Note: the PDK is modified. The flow below ran on IHP SG13G2 with a modified .lib file, in which the cells' delays, pin capacitances and power were randomly rescaled. The results are therefore not those of the original IHP SG13G2. The other PDK files (.lef, .gds, wire RC) are unchanged.

[config.mk]
export PLATFORM = ihp-sg13g2
export DESIGN_NAME = display_nhex_scan
export DESIGN_NICKNAME = d
export VERILOG_FILES = /design/src/rtl/display_pkg.sv /design/src/rtl/display_scan_timer.sv /design/src/rtl/display_nhex_scan.sv
export SDC_FILE = /design/constraint.sdc
export NUM_CORES = 1
export LEC_CHECK = 0
export ABC_AREA = 1
export BUFFER_PORTS_ARGS = -buffer_cell sg13g2_buf_2
export CORE_MARGIN = 17
export CORE_UTILIZATION = 50
export DETAILED_ROUTE_END_ITERATION = 12
export LIB_FILES = /design/modified/sg13g2_stdcell_typ_1p20V_25C.lib
export PLACE_DENSITY = 0.72
export REMOVE_ABC_BUFFERS = 1
export SETUP_SLACK_MARGIN = 0.05
export SYNTH_ARGS = -nofsm -noshare
export SYNTH_HDL_FRONTEND = slang
export SYNTH_SLANG_ARGS = --single-unit
[constraint.sdc]
create_clock -name clk_in -period 4.56 [get_ports clk_in]
set_clock_uncertainty 0.1 [all_clocks]
set_input_delay 0.912 -clock clk_in [delete_from_list [all_inputs] [get_ports clk_in]]
set_output_delay 0.912 -clock clk_in [all_outputs]
set_load 0.01 [all_outputs]
[src/rtl/display_pkg.sv]
// Shared seven-segment encoding for the multiplexed display drivers.
// Table entries are active-low gfedcba, nibble 0 in the least significant slot.
package display_pkg;

   localparam logic [111:0] SEG_TABLE = {
      7'b0001110,  // F
      7'b0000110,  // E
      7'b0100001,  // d
      7'b0100111,  // c
      7'b0000011,  // b
      7'b0001000,  // A
      7'b0011000,  // 9
      7'b0000000,  // 8
      7'b1111000,  // 7
      7'b0000010,  // 6
      7'b0010010,  // 5
      7'b0011001,  // 4
      7'b0110000,  // 3
      7'b0100100,  // 2
      7'b1111001,  // 1
      7'b1000000   // 0
   };

   function automatic logic [6:0] seg_of(input logic [3:0] nibble);
      logic [6:0] base_s;
      base_s = 7'(nibble) * 7'd7;
      return SEG_TABLE[base_s +: 7];
   endfunction

endpackage

[src/rtl/display_scan_timer.sv]
// Slot counter and digit index for the multiplexed scan; flags the frame wrap
// and the dead-time window (DISPLAY_NHEX_GHOST_BLANK_EN enables the window).
module display_scan_timer #(
   parameter int NUM_DIGITS   = 8,
   parameter int DIGIT_CYCLES = 2048,
   parameter int BLANK_CYCLES = 64
) (
   input  logic                          clk_in,
   input  logic                          rst_n_in,
   output logic [$clog2(NUM_DIGITS)-1:0] digit_idx,
   output logic                          frame_wrap,
   output logic                          blank_win
);

   localparam int IW = $clog2(NUM_DIGITS);
   localparam int CW = $clog2(DIGIT_CYCLES);
   localparam logic [CW-1:0] CNT_LAST  = CW'(DIGIT_CYCLES - 1);
   localparam logic [IW-1:0] IDX_LAST  = IW'(NUM_DIGITS - 1);
   localparam logic [CW-1:0] BLANK_END = CW'(BLANK_CYCLES);
`ifdef DISPLAY_NHEX_GHOST_BLANK_EN
   localparam bit GHOST_EN = 1'b1;
`else
   localparam bit GHOST_EN = 1'b0;
`endif

   logic [CW-1:0] cnt_r;
   logic [IW-1:0] idx_r;

   // Dwell counter; each terminal count steps to the next digit to the right.
   always_ff @(posedge clk_in or negedge rst_n_in) begin
      if (!rst_n_in) begin
         cnt_r <= '0;
         idx_r <= IDX_LAST;
      end else if (cnt_r == CNT_LAST) begin
         cnt_r <= '0;
         idx_r <= (idx_r == '0) ? IDX_LAST : idx_r - IW'(1);
      end else begin
         cnt_r <= cnt_r + CW'(1);
      end
   end

   // Status decoded from the counter state.
   always_comb begin
      digit_idx  = idx_r;
      frame_wrap = (cnt_r == CNT_LAST) && (idx_r == '0);
      blank_win  = GHOST_EN && (cnt_r < BLANK_END);
   end

endmodule

[src/rtl/display_nhex_scan.sv]
// N-digit multiplexed hex display driver with double-buffered load handshake,
// leading-zero blanking and optional slot dead-time (DISPLAY_NHEX_GHOST_BLANK_EN).
module display_nhex_scan
   import display_pkg::*;
#(
   parameter int NUM_DIGITS   = 8,
   parameter int DIGIT_CYCLES = 2048,
   parameter int ACTIVE_LOW   = 1,
   parameter int BLANK_CYCLES = 64
) (
   input  logic                      clk_in,
   input  logic                      rst_n_in,
   input  logic [4*NUM_DIGITS-1:0]   data_in,
   input  logic [NUM_DIGITS-1:0]     dp_in,
   input  logic [NUM_DIGITS-1:0]     digit_en_in,
   input  logic                      blank_lz_in,
   input  logic                      load_valid_in,
   output logic                      load_ready_out,
   output logic [6:0]                seg_out,
   output logic                      dp_out,
   output logic [NUM_DIGITS-1:0]     strobe_out,
   output logic                      frame_out
);

   localparam int IW = $clog2(NUM_DIGITS);
   localparam logic POL = (ACTIVE_LOW != 0);

   typedef struct packed {
      logic [4*NUM_DIGITS-1:0] data;
      logic [NUM_DIGITS-1:0]   dp;
      logic [NUM_DIGITS-1:0]   en;
      logic                    lz;
   } disp_frame_t;

   localparam disp_frame_t FRAME_RST = '{data: '0, dp: '0, en: '1, lz: 1'b0};

   // Bit k set when nibbles NUM_DIGITS-1 down to k are all zero; digit 0 never set.
   function automatic logic [NUM_DIGITS-1:0] zero_run(input logic [4*NUM_DIGITS-1:0] data);
      logic run;
      zero_run = '0;
      run      = 1'b1;
      for (int k = NUM_DIGITS - 1; k >= 1; k--) begin
         run         = run && (data[4*k +: 4] == 4'h0);
         zero_run[k] = run;
      end
   endfunction

   logic [IW-1:0]         idx_s;
   logic                  wrap_s;
   logic                  blank_s;
   logic                  accept_s;
   disp_frame_t           pend_r;
   disp_frame_t           disp_r;
   logic                  pend_full_r;
   logic                  ready_r;
   logic                  frame_r;
   logic [NUM_DIGITS-1:0] zrun_r;
   logic [3:0]            nib_s;
   logic                  en_s;
   logic                  dpb_s;
   logic                  lzb_s;
   logic [NUM_DIGITS-1:0] onehot_s;
   logic [6:0]            seg_hi_s;
   logic                  dp_hi_s;
   logic [NUM_DIGITS-1:0] stb_hi_s;
   logic [6:0]            seg_r;
   logic                  dp_r;
   logic [NUM_DIGITS-1:0] strobe_r;

   display_scan_timer #(
      .NUM_DIGITS  (NUM_DIGITS),
      .DIGIT_CYCLES(DIGIT_CYCLES),
      .BLANK_CYCLES(BLANK_CYCLES)
   ) u_timer (
      .clk_in    (clk_in),
      .rst_n_in  (rst_n_in),
      .digit_idx (idx_s),
      .frame_wrap(wrap_s),
      .blank_win (blank_s)
   );

   assign accept_s = load_valid_in && ready_r;

   // Pending capture, frame-boundary commit and ready handshake.
   // Ready stays low through the frame_out cycle so a commit is never overlapped by a load.
   always_ff @(posedge clk_in or negedge rst_n_in) begin
      if (!rst_n_in) begin
         pend_r      <= FRAME_RST;
         disp_r      <= FRAME_RST;
         pend_full_r <= 1'b0;
         ready_r     <= 1'b1;
         frame_r     <= 1'b0;
         zrun_r      <= '0;
      end else begin
         frame_r <= wrap_s;
         if (accept_s) begin
            pend_r      <= '{data: data_in, dp: dp_in, en: digit_en_in, lz: blank_lz_in};
            pend_full_r <= 1'b1;
            ready_r     <= 1'b0;
         end else if (frame_r) begin
            ready_r <= 1'b1;
         end
         if (wrap_s && pend_full_r) begin
            disp_r      <= pend_r;
            zrun_r      <= zero_run(pend_r.data);
            pend_full_r <= 1'b0;
         end
      end
   end

   // Active-high drive for the digit currently selected by the timer.
   always_comb begin
      nib_s           = disp_r.data[{idx_s, 2'b00} +: 4];
      en_s            = disp_r.en[idx_s];
      dpb_s           = disp_r.dp[idx_s];
      lzb_s           = disp_r.lz && zrun_r[idx_s];
      onehot_s        = '0;
      onehot_s[idx_s] = 1'b1;
      seg_hi_s        = 7'h00;
      dp_hi_s         = 1'b0;
      stb_hi_s        = '0;
      if (blank_s || !en_s) begin
         stb_hi_s = '0;
      end else if (!lzb_s) begin
         stb_hi_s = onehot_s;
         seg_hi_s = ~seg_of(nib_s);
         dp_hi_s  = dpb_s;
      end else if (dpb_s) begin
         stb_hi_s = onehot_s;
         dp_hi_s  = 1'b1;
      end else begin
         stb_hi_s = '0;
      end
   end

   // Output registers with board polarity applied.
   always_ff @(posedge clk_in or negedge rst_n_in) begin
      if (!rst_n_in) begin
         seg_r    <= {7{POL}};
         dp_r     <= POL;
         strobe_r <= {NUM_DIGITS{POL}};
      end else begin
         seg_r    <= seg_hi_s ^ {7{POL}};
         dp_r     <= dp_hi_s ^ POL;
         strobe_r <= stb_hi_s ^ {NUM_DIGITS{POL}};
      end
   end

   assign seg_out        = seg_r;
   assign dp_out         = dp_r;
   assign strobe_out     = strobe_r;
   assign frame_out      = frame_r;
   assign load_ready_out = ready_r;

endmodule

[ihp-sg13g2_excerpts/config.mk]
# Excerpt of ihp-sg13g2/config.mk
# The design's config.mk overrides what is set with ?=.
export DONT_USE_CELLS += \
sg13g2_lgcp_1 \
sg13g2_sighold \
sg13g2_slgcp_1 \
sg13g2_dfrbp_2
export CORE_MARGIN ?= 17.5
export PLACE_DENSITY ?= 0.65
export MIN_ROUTING_LAYER    ?= Metal2
export MAX_ROUTING_LAYER    ?= Metal5
[ihp-sg13g2_excerpts/tech.lef]
# Excerpt of ihp-sg13g2/lef/sg13g2_tech.lef
LAYER Metal2
  TYPE ROUTING ;
  DIRECTION VERTICAL ;
  PITCH 0.48 ;
  WIDTH 0.20 ;
END Metal2
LAYER Metal3
  TYPE ROUTING ;
  DIRECTION HORIZONTAL ;
  PITCH 0.42 ;
  WIDTH 0.20 ;
END Metal3
LAYER Metal4
  TYPE ROUTING ;
  DIRECTION VERTICAL ;
  PITCH 0.48 ;
  WIDTH 0.20 ;
END Metal4
LAYER Metal5
  TYPE ROUTING ;
  DIRECTION HORIZONTAL ;
  PITCH 0.42 ;
  WIDTH 0.20 ;
END Metal5
# Excerpt of ihp-sg13g2/lef/sg13g2_stdcell.lef
SITE CoreSite
  CLASS CORE ;
  SIZE 0.48 BY 3.78 ;
END CoreSite
[ihp-sg13g2_excerpts/setRC.tcl]
# Excerpt of ihp-sg13g2/setRC.tcl
# kohm/um and pF/um, for estimates until the routed wires are extracted.
set_layer_rc -layer Metal2 -resistance 2.53519E-03 -capacitance 1.69121E-04
set_layer_rc -layer Metal3 -resistance 1.54329E-03 -capacitance 1.82832E-04
set_layer_rc -layer Metal4 -resistance 6.31424E-04 -capacitance 1.66454E-04
set_layer_rc -layer Metal5 -resistance 6.84051E-04 -capacitance 8.57431E-05
set_wire_rc -signal -resistance 2.07259E-03 -capacitance 1.73072E-04
set_wire_rc -clock -resistance 2.48603E-03 -capacitance 1.44812E-04
[ihp-sg13g2_excerpts/modified/cells.lib]
/* modified .lib (not the original values) */
/* An excerpt, not the whole library; the values are the modified ones that the flow read. It holds,
   for a selection of cell families, the type with the most instances after synthesis of the first
   run. Some cells of the worst setup path after synthesis of the first run are included. Some of
   that path's arcs have their delay table, with only the index points near the path's slews and
   loads. Where several tables fit an arc's edges, the slowest sets its delay; tables that set no
   delay on this path are left out. The other tables are samples, cut to their first index points.
   Everything else is left out. */
/* /design/modified/sg13g2_stdcell_typ_1p20V_25C.lib (modified) */
library (sg13g2_stdcell_typ_1p20V_25C) {
  delay_model : table_lookup;
  capacitive_load_unit (1,pf);
  leakage_power_unit : "1pW";
  time_unit : "1ns";
  voltage_unit : "1V";
  nom_voltage : 1.2;
  power_lut_template (POWER_7x7ds1) {
    variable_1 : input_transition_time;
    variable_2 : total_output_net_capacitance;
  }
  lu_table_template (TIMING_DELAY_7x7ds1) {
    variable_1 : input_net_transition;
    variable_2 : total_output_net_capacitance;
  }
  power_lut_template (passive_POWER_7x1ds1) {
    variable_1 : input_transition_time;
  }
  cell (sg13g2_a21oi_1) {
    area : 9.072;
    cell_leakage_power : 81.2787;
    pin (Y) {
      direction : "output";
      function : "!((A1*A2)+B1)";
      timing () {
        related_pin : "A1";
        timing_sense : negative_unate;
        timing_type : combinational;
        cell_rise (TIMING_DELAY_7x7ds1) {
          index_1 ("0.0186, 0.0966");
          index_2 ("0.001, 0.0234, 0.039");
          values ( \
            "0.0628597, 0.239462, 0.360106", \
            "0.0973481, 0.282957, 0.404169" \
          );
        }
      }
    }
    pin (A1) {
      direction : "input";
      capacitance : 0.0037674;
    }
    pin (A2) {
      direction : "input";
      capacitance : 0.00381186;
    }
    pin (B1) {
      direction : "input";
      capacitance : 0.00359786;
    }
  }
  cell (sg13g2_and2_1) {
    area : 9.072;
    cell_leakage_power : 75.6855;
    pin (X) {
      direction : "output";
      function : "(A*B)";
      timing () {
        related_pin : "A";
        timing_sense : positive_unate;
        timing_type : combinational;
        cell_rise (TIMING_DELAY_7x7ds1) {
          index_1 ("0.0186, 0.0966");
          index_2 ("0.001, 0.0234, 0.039");
          values ( \
            "0.0643086, 0.13103, 0.173421", \
            "0.0955326, 0.163198, 0.205516" \
          );
        }
      }
    }
    pin (A) {
      direction : "input";
      capacitance : 0.0029748;
    }
    pin (B) {
      direction : "input";
      capacitance : 0.00296726;
    }
  }
  cell (sg13g2_buf_1) {
    area : 7.2576;
    cell_leakage_power : 92.6663;
    pin (X) {
      direction : "output";
      function : "A";
      timing () {
        related_pin : "A";
        timing_sense : positive_unate;
        timing_type : combinational;
        cell_rise (TIMING_DELAY_7x7ds1) {
          index_1 ("0.0186, 0.0966, 0.174");
          index_2 ("0.039, 0.0648, 0.108, 0.18");
          values ( \
            "0.150946, 0.219278, 0.333421, 0.523657", \
            "0.183231, 0.251455, 0.365773, 0.555917", \
            "0.203626, 0.271965, 0.386129, 0.576562" \
          );
        }
      }
    }
    pin (A) {
      direction : "input";
      capacitance : 0.00307821;
    }
  }
  cell (sg13g2_dfrbpq_1) {
    area : 48.9888;
    cell_leakage_power : 265.468;
    pin (Q) {
      direction : "output";
      function : "IQ";
      timing () {
        related_pin : "CLK";
        timing_sense : non_unate;
        timing_type : rising_edge;
        cell_rise (TIMING_DELAY_7x7ds1) {
          index_1 ("0.0186, 0.0966");
          index_2 ("0.001, 0.0234, 0.039");
          values ( \
            "0.178196, 0.252574, 0.301954", \
            "0.221027, 0.29606, 0.345573" \
          );
        }
      }
    }
    pin (CLK) {
      direction : "input";
      capacitance : 0.00321283;
      internal_power () {
        rise_power (passive_POWER_7x1ds1) {
          index_1 ("0.0186, 0.0966, 0.174");
          values ( \
            "0.0114887, 0.0110869, 0.0111144" \
          );
        }
      }
    }
    pin (D) {
      direction : "input";
      capacitance : 0.00164676;
    }
    pin (RESET_B) {
      direction : "input";
      capacitance : 0.00590053;
    }
    ff (IQ,IQN) {
      clear : "RESET_B'";
      clocked_on : "CLK";
      next_state : "D";
    }
  }
  cell (sg13g2_inv_1) {
    area : 5.4432;
    cell_leakage_power : 49.1425;
    pin (Y) {
      direction : "output";
      function : "!(A)";
      timing () {
        related_pin : "A";
        timing_sense : negative_unate;
        timing_type : combinational;
        cell_rise (TIMING_DELAY_7x7ds1) {
          index_1 ("0.0186, 0.0966, 0.174");
          index_2 ("0.001, 0.0234, 0.039");
          values ( \
            "0.0226212, 0.0933866, 0.140951", \
            "0.0438167, 0.140117, 0.189576", \
            "0.0544052, 0.177133, 0.232361" \
          );
        }
      }
    }
    pin (A) {
      direction : "input";
      capacitance : 0.0030395;
    }
  }
  cell (sg13g2_mux2_1) {
    area : 18.144;
    cell_leakage_power : 179.827;
    pin (X) {
      direction : "output";
      function : "(!S*A0)+(S*A1)";
      timing () {
        related_pin : "S";
        timing_sense : negative_unate;
        timing_type : combinational;
        when : "(A0 * !A1)";
        cell_fall (TIMING_DELAY_7x7ds1) {
          index_1 ("0.0966, 0.174, 0.3294");
          index_2 ("0.001, 0.0234, 0.039");
          values ( \
            "0.21327, 0.295116, 0.340065", \
            "0.23965, 0.32135, 0.366483", \
            "0.27749, 0.359306, 0.404316" \
          );
        }
      }
      internal_power () {
        related_pin : "S";
        rise_power (POWER_7x7ds1) {
          index_1 ("0.0186, 0.0966, 0.174");
          index_2 ("0.001, 0.0234, 0.039");
          values ( \
            "0.00925831, 0.00964652, 0.00967457", \
            "0.00916514, 0.00953366, 0.00959323", \
            "0.00913331, 0.00942962, 0.00949246" \
          );
        }
      }
    }
    pin (A0) {
      direction : "input";
      capacitance : 0.00369813;
    }
    pin (A1) {
      direction : "input";
      capacitance : 0.00383653;
    }
    pin (S) {
      direction : "input";
      capacitance : 0.00671691;
    }
  }
  cell (sg13g2_nand2_1) {
    area : 7.2576;
    cell_leakage_power : 65.8089;
    pin (Y) {
      direction : "output";
      function : "!(A*B)";
      timing () {
        related_pin : "B";
        timing_sense : negative_unate;
        timing_type : combinational;
        cell_rise (TIMING_DELAY_7x7ds1) {
          index_1 ("0.0186, 0.0966");
          index_2 ("0.001, 0.0234");
          values ( \
            "0.0365412, 0.124527", \
            "0.0720865, 0.184193" \
          );
        }
      }
    }
    pin (A) {
      direction : "input";
      capacitance : 0.00343426;
    }
    pin (B) {
      direction : "input";
      capacitance : 0.00354396;
    }
  }
  cell (sg13g2_nor2_1) {
    area : 7.2576;
    cell_leakage_power : 40.6325;
    pin (Y) {
      direction : "output";
      function : "!(A+B)";
      timing () {
        related_pin : "A";
        timing_sense : negative_unate;
        timing_type : combinational;
        cell_rise (TIMING_DELAY_7x7ds1) {
          index_1 ("0.0186, 0.0966");
          index_2 ("0.001, 0.0234, 0.039");
          values ( \
            "0.0406895, 0.167729, 0.254815", \
            "0.0636423, 0.197919, 0.285297" \
          );
        }
      }
      internal_power () {
        related_pin : "B";
        rise_power (POWER_7x7ds1) {
          index_1 ("0.0186, 0.0966");
          index_2 ("0.001, 0.0234");
          values ( \
            "0.00156733, 0.00186049", \
            "0.0015088, 0.00168276" \
          );
        }
      }
    }
    pin (A) {
      direction : "input";
      capacitance : 0.0031319;
    }
    pin (B) {
      direction : "input";
      capacitance : 0.00300663;
    }
  }
  cell (sg13g2_xnor2_1) {
    area : 14.5152;
    cell_leakage_power : 179.186;
    pin (Y) {
      direction : "output";
      function : "!(A^B)";
      timing () {
        related_pin : "A";
        timing_sense : non_unate;
        timing_type : combinational;
        cell_rise (TIMING_DELAY_7x7ds1) {
          index_1 ("0.0186, 0.0966, 0.174");
          index_2 ("0.001, 0.0234");
          values ( \
            "0.0571159, 0.195736", \
            "0.0860347, 0.229512", \
            "0.104, 0.258685" \
          );
        }
      }
    }
    pin (A) {
      direction : "input";
      capacitance : 0.00809538;
    }
    pin (B) {
      direction : "input";
      capacitance : 0.00732717;
    }
  }
}
Results with the modified .lib:
======== The excerpt's cells in the synthesized netlist of the first run ========
instances and area
  library cell      count  area of all instances (um^2)
  nor2_1            178    1291.9
  dfrbpq_1          138    6760.5
  inv_1             60     326.6
  mux2_1            39     707.6
  a21oi_1           27     244.9
  nand2_1           26     188.7
  buf_1             21     152.4
  xnor2_1           6      87.1
  and2_1            1      9.1
  other types (15)  144    1803.1
  all cells         640    11571.8

======== Cell delays on the worst setup path before layout of the first run ========
No wires, ideal clock.
launch
  path type ............................... input to register
  input arrival ........................... 0.9120 ns
arc by arc
  library cell  arc     edge in and out  input transition (ns)  fanout  output load (pF)  arc delay (ns)
  nand2_1       B -> Y  fall -> rise     0.0000                 1       0.0031            0.0358
  buf_1         A -> X  rise -> rise     0.0424                 9       0.0427            0.1705
  buf_1         A -> X  rise -> rise     0.1724                 10      0.0678            0.2794
  mux2_1        S -> X  rise -> fall     0.2689                 1       0.0017            0.2652
at the end point
  arrival ................................. 1.6630 ns
  data required time ...................... 4.3177 ns
  setup slack ............................. 2.6547 ns

Results with the modified .lib:
==> impl_metrics.yaml, run 1 <==
run_status:
  status: "complete, but fails checks"
  violations: "fanout limit"
detailed_routing:
  drc: 0
  wl_per_cell_um: 25.8
  ant_nets: 0
  vias_per_cell: 6.02
  wl_um: 20600
  route.metal4.wl_um: 504
  drtPass1Iterations: 5
  num_vias: 4806
  wl_metal2_um: 11400
  first_iter_violations: 262
  wl_metal3_um: 8640
grt:
  grt_antenna_before_repair: 0
  grt_pass1_wl_um: 33000
  grt_max_degree: 17
  grt_overflow: 0
  grt_pass1_vias: 5000
  grt_use_total_pct: 8.23
die:
  io-pin-count: 70
  rows: 39
  die_width_um: 186
  die_area_mm2: 0.0346
  nWellTaps: 0
  start_util_pct: 51.8
  die_h_um: 186
  core_area_mm2: 0.0224
clocking:
  clkSinkCount: 138
  cts_made_buffers: 49
  hold_buffers: 0
  cts_resized: 0
  root_buffer: "buf_8"
  htree_levels: 5
  clkSlewWorstSetupHoldPaths_ps: 30
  cts_setup_buffers: 0
  cts_tree: "built"
  insertion_delay_ps: 400
  clockBufferDepth: 3
finish:
  syn_to_final_growth_pct: 20.3
  post-route-util_pct: 62.3
  final_layout_size_suffix_gt1_share_pct: 19.8
  seqCellArea_mm2: 0.00676
  nets: 842
  insertedDiodeCount: 0
  final_area_mm2: 0.0139
  multi_input_comb_area_mm2: 0.00414
  fillers: 1105
worst_setup_path:
  path_buf_inv: 3
  cp_common_cell: "buf_1"
  path_cells: "nand2_2, nor4_2, nand3_1, nor4_2, nand2_2, buf_1, buf_1, buf_1, nor4_1, nor2_1"
  timing.rr.start: "u_timer.cnt_r[0]"
  critPathArrivalTime_ps: 2840
  slowest_stage: "nand3_1"
  cp-startpoint: "u_timer.cnt_r[0]"
  crit_path_end_kind: "register"
  critPathLaunchType: "register"
  r2r_slack_ps: 1880
  crit_fanout: 8
  cpPeakStageDelay_ps: 370
  critical_path_class: "register to register"
  cp_top_family: "simple AND/OR/NAND/NOR gates"
  crit_required_ps: 4720
timing:
  tns_ps: 0
  worstMarginPinSlew_ps: 663
  period_needed_ps: 2680
  whs_ps: 206
  rsz0062_at_grt: "no"
  hold_violations: 0
  max-slew-margin-rel_pct: 73.6
  maxSlewViolCount: 0
  fin_crit_sh_pct: 58.8
  setup_viol: 0
  fmax_mhz: 373
  drv_fanout: 1
min_path:
  hold_start: "disp_r[1]"
  hold_path_class: "register to register"
synth:
  syn_area_per_cell_um2: 18.1
  ys_seq_area_share_pct: 58.4
  yosys_most_used_dff: "dfrbpq_1"
  syn-cell-area_mm2: 0.0116
  netlist.top_cell.by_area: "dfrbpq_1"
  ys_types: 24
  yosysTopAreaCellShare_pct: 58.4
  synth.top_cells.by_area: "dfrbpq_1 (58%), nor2_1 (11%), mux2_1 (6.1%)"
  ys_seq_elements: 138
  yosys_warnings: 1
  syn_inst: 640
place:
  dpl_cell_area_mm2: 0.0123
  portBuffers: 69
  gp_congestion: 0.487
  dp_hpwl_um: 14900
power_and_ir_drop:
  powerDensity_mw_per_mm2: 268
  power_leakage_nw: 367
  vdd_drop_max_mv: 4.50
  fin_total_pwr_mw: 3.73
job:
  max-cap-violations: 0
## per-layer routing
metal | part of all wire (%) | GRT usage [%]
Metal2 | 55 | 21.5
Metal3 | 42 | 12.4
Metal4 | 2.5 | 0.0517
Metal5 | 0.083 | 0
## kinds of logic (layout without fill, tap and decap cells)
logic type | after synthesis | count (layout) | synth area share [%]
AND/OR/NAND/NOR | 322 | 322 | 25.5
flip-flops | 138 | 138 | 58.4
buffers and inverters | 95 | 253 | 5.77
multiplexers | 39 | 39 | 6.11
AO/OA/AOI/OAI | 38 | 38 | 3.15
XOR/XNOR | 8 | 8 | 1.00
## layout make-up
class | instances | area share [%]
inverter | 62 | 2.45
timing repair buffer | 132 | 7.78
clock buffer | 59 | 11.5
sequential | 138 | 48.6
multi-input combinational | 407 | 29.8
## state kept, by name, indices dropped and copies added, names as in the netlist
signal	cells
disp_r	49
dp_out	1
frame_out	1
load_ready_out	1
pend_full_r	1
pend_r	49
seg_out	7
strobe_out	8
u_timer.cnt_r	11
u_timer.digit_idx	3
zrun_r	7
## path summary, 6_finish.rpt
| kind | to | cells past startpoint |
|---|---|---|
| hold reg to reg | strobe_out[0] | 1 |
| hold / removal | strobe_out[0] | 1 |
| max in group asynchronous | pend_r[41] | 5 |
| min in group asynchronous | pend_r[8] | 1 |
| setup reg to reg | disp_r[40] | 10 |
| setup / recovery | disp_r[40] | 10 |
## placed cells by master, fill, tap and decap left out, types with 2 or more instances in the layout
cell      instances
xor2_1            2
nor2b_1          20
buf_1            63
xnor2_1           6
nand2_2           3
dfrbpq_1        138
nand4_1           3
mux2_1           39
buf_16           16
nor3_1           12
inv_2             2
nor4_2           25
inv_1            60
buf_2            79
nor2_1          178
a21oi_1          27
nor4_1           40
nand2_1          26
a22oi_1          11
nand3_1           5
nand2b_1          8
buf_8            33
## through the flow
step	setup WS, ps	std cells
2_1_floorplan	666	607
3_3_place_gp	2070	739
3_5_place_dp	1920	739
4_1_cts	1910	798
5_1_grt	1630	798
6_report	1880	798
## cells in the mapped netlist, drive strengths merged, types with 3 or more instances
cell type / instances
buf: 33
a21oi: 27
nand4: 3
nor3: 12
a22oi: 11
xnor2: 6
nand2: 29
nor2b: 20
dfrbpq: 138
nand3: 5
mux2: 39
nand2b: 8
inv: 62
nor2: 178
nor4: 65
## power breakdown
group | internal, mW | switching, mW | total, mW
registers | 1.89 | 0.0794 | 1.97
clock network | 1.09 | 0.519 | 1.60
logic | 0.0884 | 0.0608 | 0.149
total | 3.07 | 0.659 | 3.73
No activity file was read; power rests on OpenSTA's default activity.
==> run 2: changes to the inputs <==
==> constraint.sdc (replaced) <==
create_clock -name clk_in -period 2.6 [get_ports clk_in]
set_clock_uncertainty 0.1 [all_clocks]
set_input_delay 0.52 -clock clk_in [delete_from_list [all_inputs] [get_ports clk_in]]
set_output_delay 0.52 -clock clk_in [all_outputs]
set_load 0.01 [all_outputs]
Results with the modified .lib:
==> impl_metrics.yaml, run 2 (synthesized netlist as in run 1, its figures left out) <==
die:
  rows: 39
  start_util_pct: 51.8
  die_area_mm2: 0.0346
  core_area_mm2: 0.0224
  die_width_um: 186
  nWellTaps: 0
  die_h_um: 186
  io-pin-count: 70
clocking:
  clkSinkCount: 138
  insertion_delay_ps: 410
  hold_buffers: 0
  cts_resized: 0
  htree_levels: 5
  clkSlewWorstSetupHoldPaths_ps: 20
  clockBufferDepth: 3
  root_buffer: "buf_8"
  cts_made_buffers: 49
  cts_tree: "built"
finish:
  syn_to_final_growth_pct: 21.2
  most-common-layout-cells: "nor2_1 (178), dfrbpq_1 (138), buf_2 (87), buf_1 (67), inv_1 (60)"
  layout_commonest_cell: "nor2_1"
  fillers: 1087
  post-route-util_pct: 62.7
  fin_cells: 810
  reg_top3: "disp_r (49), pend_r (49), u_timer.cnt_r (11)"
  nets: 854
  seqCellArea_mm2: 0.00676
  insertedDiodeCount: 0
  final_layout_size_suffix_gt1_share_pct: 20.5
  multi_input_comb_area_mm2: 0.00414
worst_setup_path:
  rr_endpoint: "seg_out[3]"
  reg2regPathDepth: 12
  crit_fanout: 8
  crit_required_ps: 2770
  critical_path_class: "register to register"
  critPathLaunchType: "register"
  critPathArrivalTime_ps: 2430
  r2r_slack_ps: 340
  crit_path_end_kind: "register"
  timing.rr.start: "u_timer.digit_idx[2]"
  cp-endpoint: "seg_out[3]"
  cp-startpoint: "u_timer.digit_idx[2]"
timing:
  fmax_mhz: 443
  rsz0062_at_grt: "no"
  fin_crit_sh_pct: 86.8
  setup_viol: 0
  period_needed_ps: 2260
  drv_fanout: 1
  max-slew-margin-rel_pct: 78.3
  worstMarginPinSlew_ps: 543
  hold_violations: 0
  maxSlewViolCount: 0
place:
  dp_hpwl_um: 15600
  gp_congestion: 0.489
  dp_cells: 750
  portBuffers: 69
grt:
  grt_use_total_pct: 8.46
  grt_overflow: 0
  grt_pass1_vias: 5147
  grt_pass1_wl_um: 33600
  grt_max_degree: 17
  grt_antenna_before_repair: 0
detailed_routing:
  wl_um: 21000
  ant_nets: 0
  num_vias: 4997
  drc: 0
  wl_per_cell_um: 25.9
  vias_per_cell: 6.17
  first_iter_violations: 241
  drtPass1Iterations: 4
job:
  max-cap-violations: 0
power_and_ir_drop:
  fin_total_pwr_mw: 6.55
  vdd_drop_max_mv: 15.5
  powerDensity_mw_per_mm2: 467
  power_leakage_nw: 367
min_path:
  hold_start: "digit_en_in[5]"
  holdPathStages: 2
  hold_path_class: "input pin to register"
run_status:
  violations: "fanout limit"
  status: "complete, but fails checks"
## run 2: what timing repair did
action,in CTS,in global routing
hold endpoints to repair,0,0
setup buffers,0,1
endpoints found under the setup margin,0,7
## run 2: critical path, cell delays in order, from the launching register on
cell and delay (ps):
dfrbpq_1 210, buf_1 140, inv_1 120, nor2_1 80, buf_1 150, a22oi_1 220, nand2_1 270, nor2_1 320
nand2_1 190, nor2_1 120, nor2b_1 60, nor2_1 90, nor2_1 60
## run 2: where the power goes
group          switching, mW  internal (mW)  total, mW
Combinational          0.110          0.156      0.266
Sequential             0.140           3.32       3.46
Clock                  0.919           1.90       2.82
Total                   1.17           5.38       6.55
## run 2: how the worst min path moves through the flow
stage          slack, ps       endpoint
2_1_floorplan        170  strobe_out[0]
3_5_place_dp         200  strobe_out[0]
4_1_cts              160      pend_r[6]
6_report             180      pend_r[6]
5_1_grt              150      pend_r[6]
3_3_place_gp         190  strobe_out[0]
## run 2: cell type report
| type | count | area share, % |
|---|---|---|
| inverters | 62 | 2.43 |
| repair buffers | 144 | 8.45 |
| clock buffers | 59 | 11.4 |
| flip-flops and latches | 138 | 48.2 |
| multi-input cells | 407 | 29.5 |
## run 2: per-layer routing
metal | track usage [%] | vias up | wire, um
Metal2 | 21.5 | 2314 | 11300
Metal1 | - | 2575 | -
Metal3 | 13.2 | 104 | 9260
Metal4 | 0 | 4 | 450
Metal5 | 0 | - | 1
## run 2: through the flow
step | area [um^2] | setup TNS [ps] | hold slack, ps | setup slack, ps
after detailed placement | 12400 | 0 | 199 | 277
after CTS | 14000 | 0 | 160 | 265
after global placement | 12400 | 0 | 188 | 445
after floorplan | 11200 | -28040 | 174 | -902
after global routing | 14000 | 0 | 153 | 165
final | 14000 | 0 | 178 | 343
==> run 3: changes to the inputs <==
--- a/config.mk
+++ b/config.mk
@@ -12,6 +12,7 @@
 export DETAILED_ROUTE_END_ITERATION = 12
 export LIB_FILES = /design/modified/sg13g2_stdcell_typ_1p20V_25C.lib
 export PLACE_DENSITY = 0.72
+export RECOVER_POWER = 25
 export REMOVE_ABC_BUFFERS = 1
 export SETUP_SLACK_MARGIN = 0.05
 export SYNTH_ARGS = -nofsm -noshare
==> constraint.sdc (replaced) <==
create_clock -name clk_in -period 2.2 [get_ports clk_in]
set_clock_uncertainty 0.1 [all_clocks]
set_input_delay 0.44 -clock clk_in [delete_from_list [all_inputs] [get_ports clk_in]]
set_output_delay 0.44 -clock clk_in [all_outputs]
set_load 0.01 [all_outputs]
Results with the modified .lib:
==> impl_metrics.yaml, run 3 (synthesized netlist as in run 1, its figures left out) <==
clocking:
  cts_made_buffers: 49
  hold_buffers: 0
  htree_levels: 5
  clkSlewWorstSetupHoldPaths_ps: 30
  cts_tree: "built"
  clockBufferDepth: 3
  root_buffer: "buf_8"
  insertion_delay_ps: 400
  clkSinkCount: 138
finish:
  final_layout_size_suffix_gt1_share_pct: 22.7
  fin_cells: 827
  layout_commonest_cell: "nor2_1"
  nets: 871
  final_area_mm2: 0.0143
  post-route-util_pct: 63.9
  syn_to_final_growth_pct: 23.4
  reg_top3: "disp_r (49), pend_r (49), u_timer.cnt_r (11)"
  insertedDiodeCount: 0
  most-common-layout-cells: "nor2_1 (173), dfrbpq_1 (137), buf_2 (89), buf_1 (75), inv_1 (60)"
die:
  rows: 39
  start_util_pct: 51.8
  nWellTaps: 0
  core_area_mm2: 0.0224
  io-pin-count: 70
  die_area_mm2: 0.0346
  die_h_um: 186
  die_width_um: 186
timing:
  drv_fanout: 1
  setup_viol: 0
  max-slew-margin-rel_pct: 84.9
  rsz0062_at_grt: "yes"
  fin_crit_sh_pct: 92.2
  hold_violations: 0
  tns_ps: 0
  fmax_mhz: 493
  worstMarginPinSlew_ps: 378
  finalWorstSetupSlack_ps: 171
  whs_ps: 91.0
  period_needed_ps: 2030
  maxSlewViolCount: 0
job:
  max-cap-violations: 0
grt:
  grt_overflow: 0
  grt_pass1_vias: 5161
  grt_pass1_wl_um: 33300
  grt_antenna_before_repair: 0
  grt_use_total_pct: 8.29
  grt_max_degree: 17
place:
  dp_cells: 759
  portBuffers: 69
  dp_slack_ps: 9.82
  dp_hpwl_um: 15300
  dpl_cell_area_mm2: 0.0125
  gp_congestion: 0.484
power_and_ir_drop:
  powerDensity_mw_per_mm2: 542
  fin_total_pwr_mw: 7.73
  p_sw_mw: 1.37
  vdd_drop_max_mv: 6.12
  p_sw_share_pct: 17.7
  p_int_mw: 6.36
  power_leakage_nw: 359
  pwr-share-comb_pct: 4.0
  clkPwrFrac_pct: 43.0
  seqPwrFrac_pct: 53.0
detailed_routing:
  num_vias: 4875
  wl_metal2_um: 11200
  ant_nets: 0
  drtPass1Iterations: 4
  wl_metal3_um: 9050
  vias_per_cell: 5.89
  first_iter_violations: 247
  wl_per_cell_um: 25.2
  route.metal4.wl_um: 561
  wl_um: 20900
  drc: 0
worst_setup_path:
  critical_path_class: "register to register"
  critPathArrivalTime_ps: 2180
  crit_required_ps: 2350
  crit_path_end_kind: "register"
  crit_fanout: 8
  critPathLaunchType: "register"
run_status:
  violations: "fanout limit"
  status: "complete, but fails checks"
min_path:
  hold_path_class: "input pin to register"
## run 3: path summary, 6_finish.rpt
path	from	endpoint	slack, ps	cells past startpoint
max	u_timer.cnt_r[1]	disp_r[37]	170	11
min	digit_en_in[1]	pend_r[2]	90	2
max reg2reg	u_timer.cnt_r[1]	disp_r[37]	170	11
min reg2reg	u_timer.cnt_r[0]	u_timer.cnt_r[0]	210	1
max in group asynchronous	rst_n_in	pend_r[39]	1000	4
min in group asynchronous	rst_n_in	zrun_r[1]	420	2
## run 3: repair_timing
action / in CTS / in global routing
gates resized for setup: 0 / 26
cloned: 0 / 0
pin swaps: 1 / 8
hold endpoints to repair: 0 / 0
setup endpoints to repair: 42 / 66
setup buffers: 1 / 8
## run 3: power by group through the flow
stage	Combinational, mW	Sequential, mW	Clock (mW)
global placement	0.303	4.12	0
CTS	0.315	4.10	3.35
finish	0.311	4.10	3.32
global route	0.341	4.13	3.48
detailed placement	0.314	4.13	0
floorplan	0.219	4.06	0
## run 3: worst max-delay path, stage by stage (launching register included)
cell and delay, ps:
dfrbpq_1 230, nand2_2 150, nor4_2 240, nand2_2 160, nor4_2 220, nand2_2 120
nor4_2 160, buf_2 140, buf_2 130, buf_4 130, nor2_1 50, nor2_1 60
## run 3: final cells by class
cell class                 instances  area [um^2]
fill                            1101         8080
sequential                       138         6760
multi-input combinational        407         4220
clock buffer                      59         1590
timing repair buffer             161         1360
inverter                          62          341
## run 3: layer usage
metal   share of wire, %  vias to the layer above  global-route usage (%)
Metal5            0.0048                        -                       0
Metal2                54                     2174                    20.9
Metal1                 -                     2607                       -
Metal3                43                       92                    13.0
Metal4               2.7                        2                   0.103
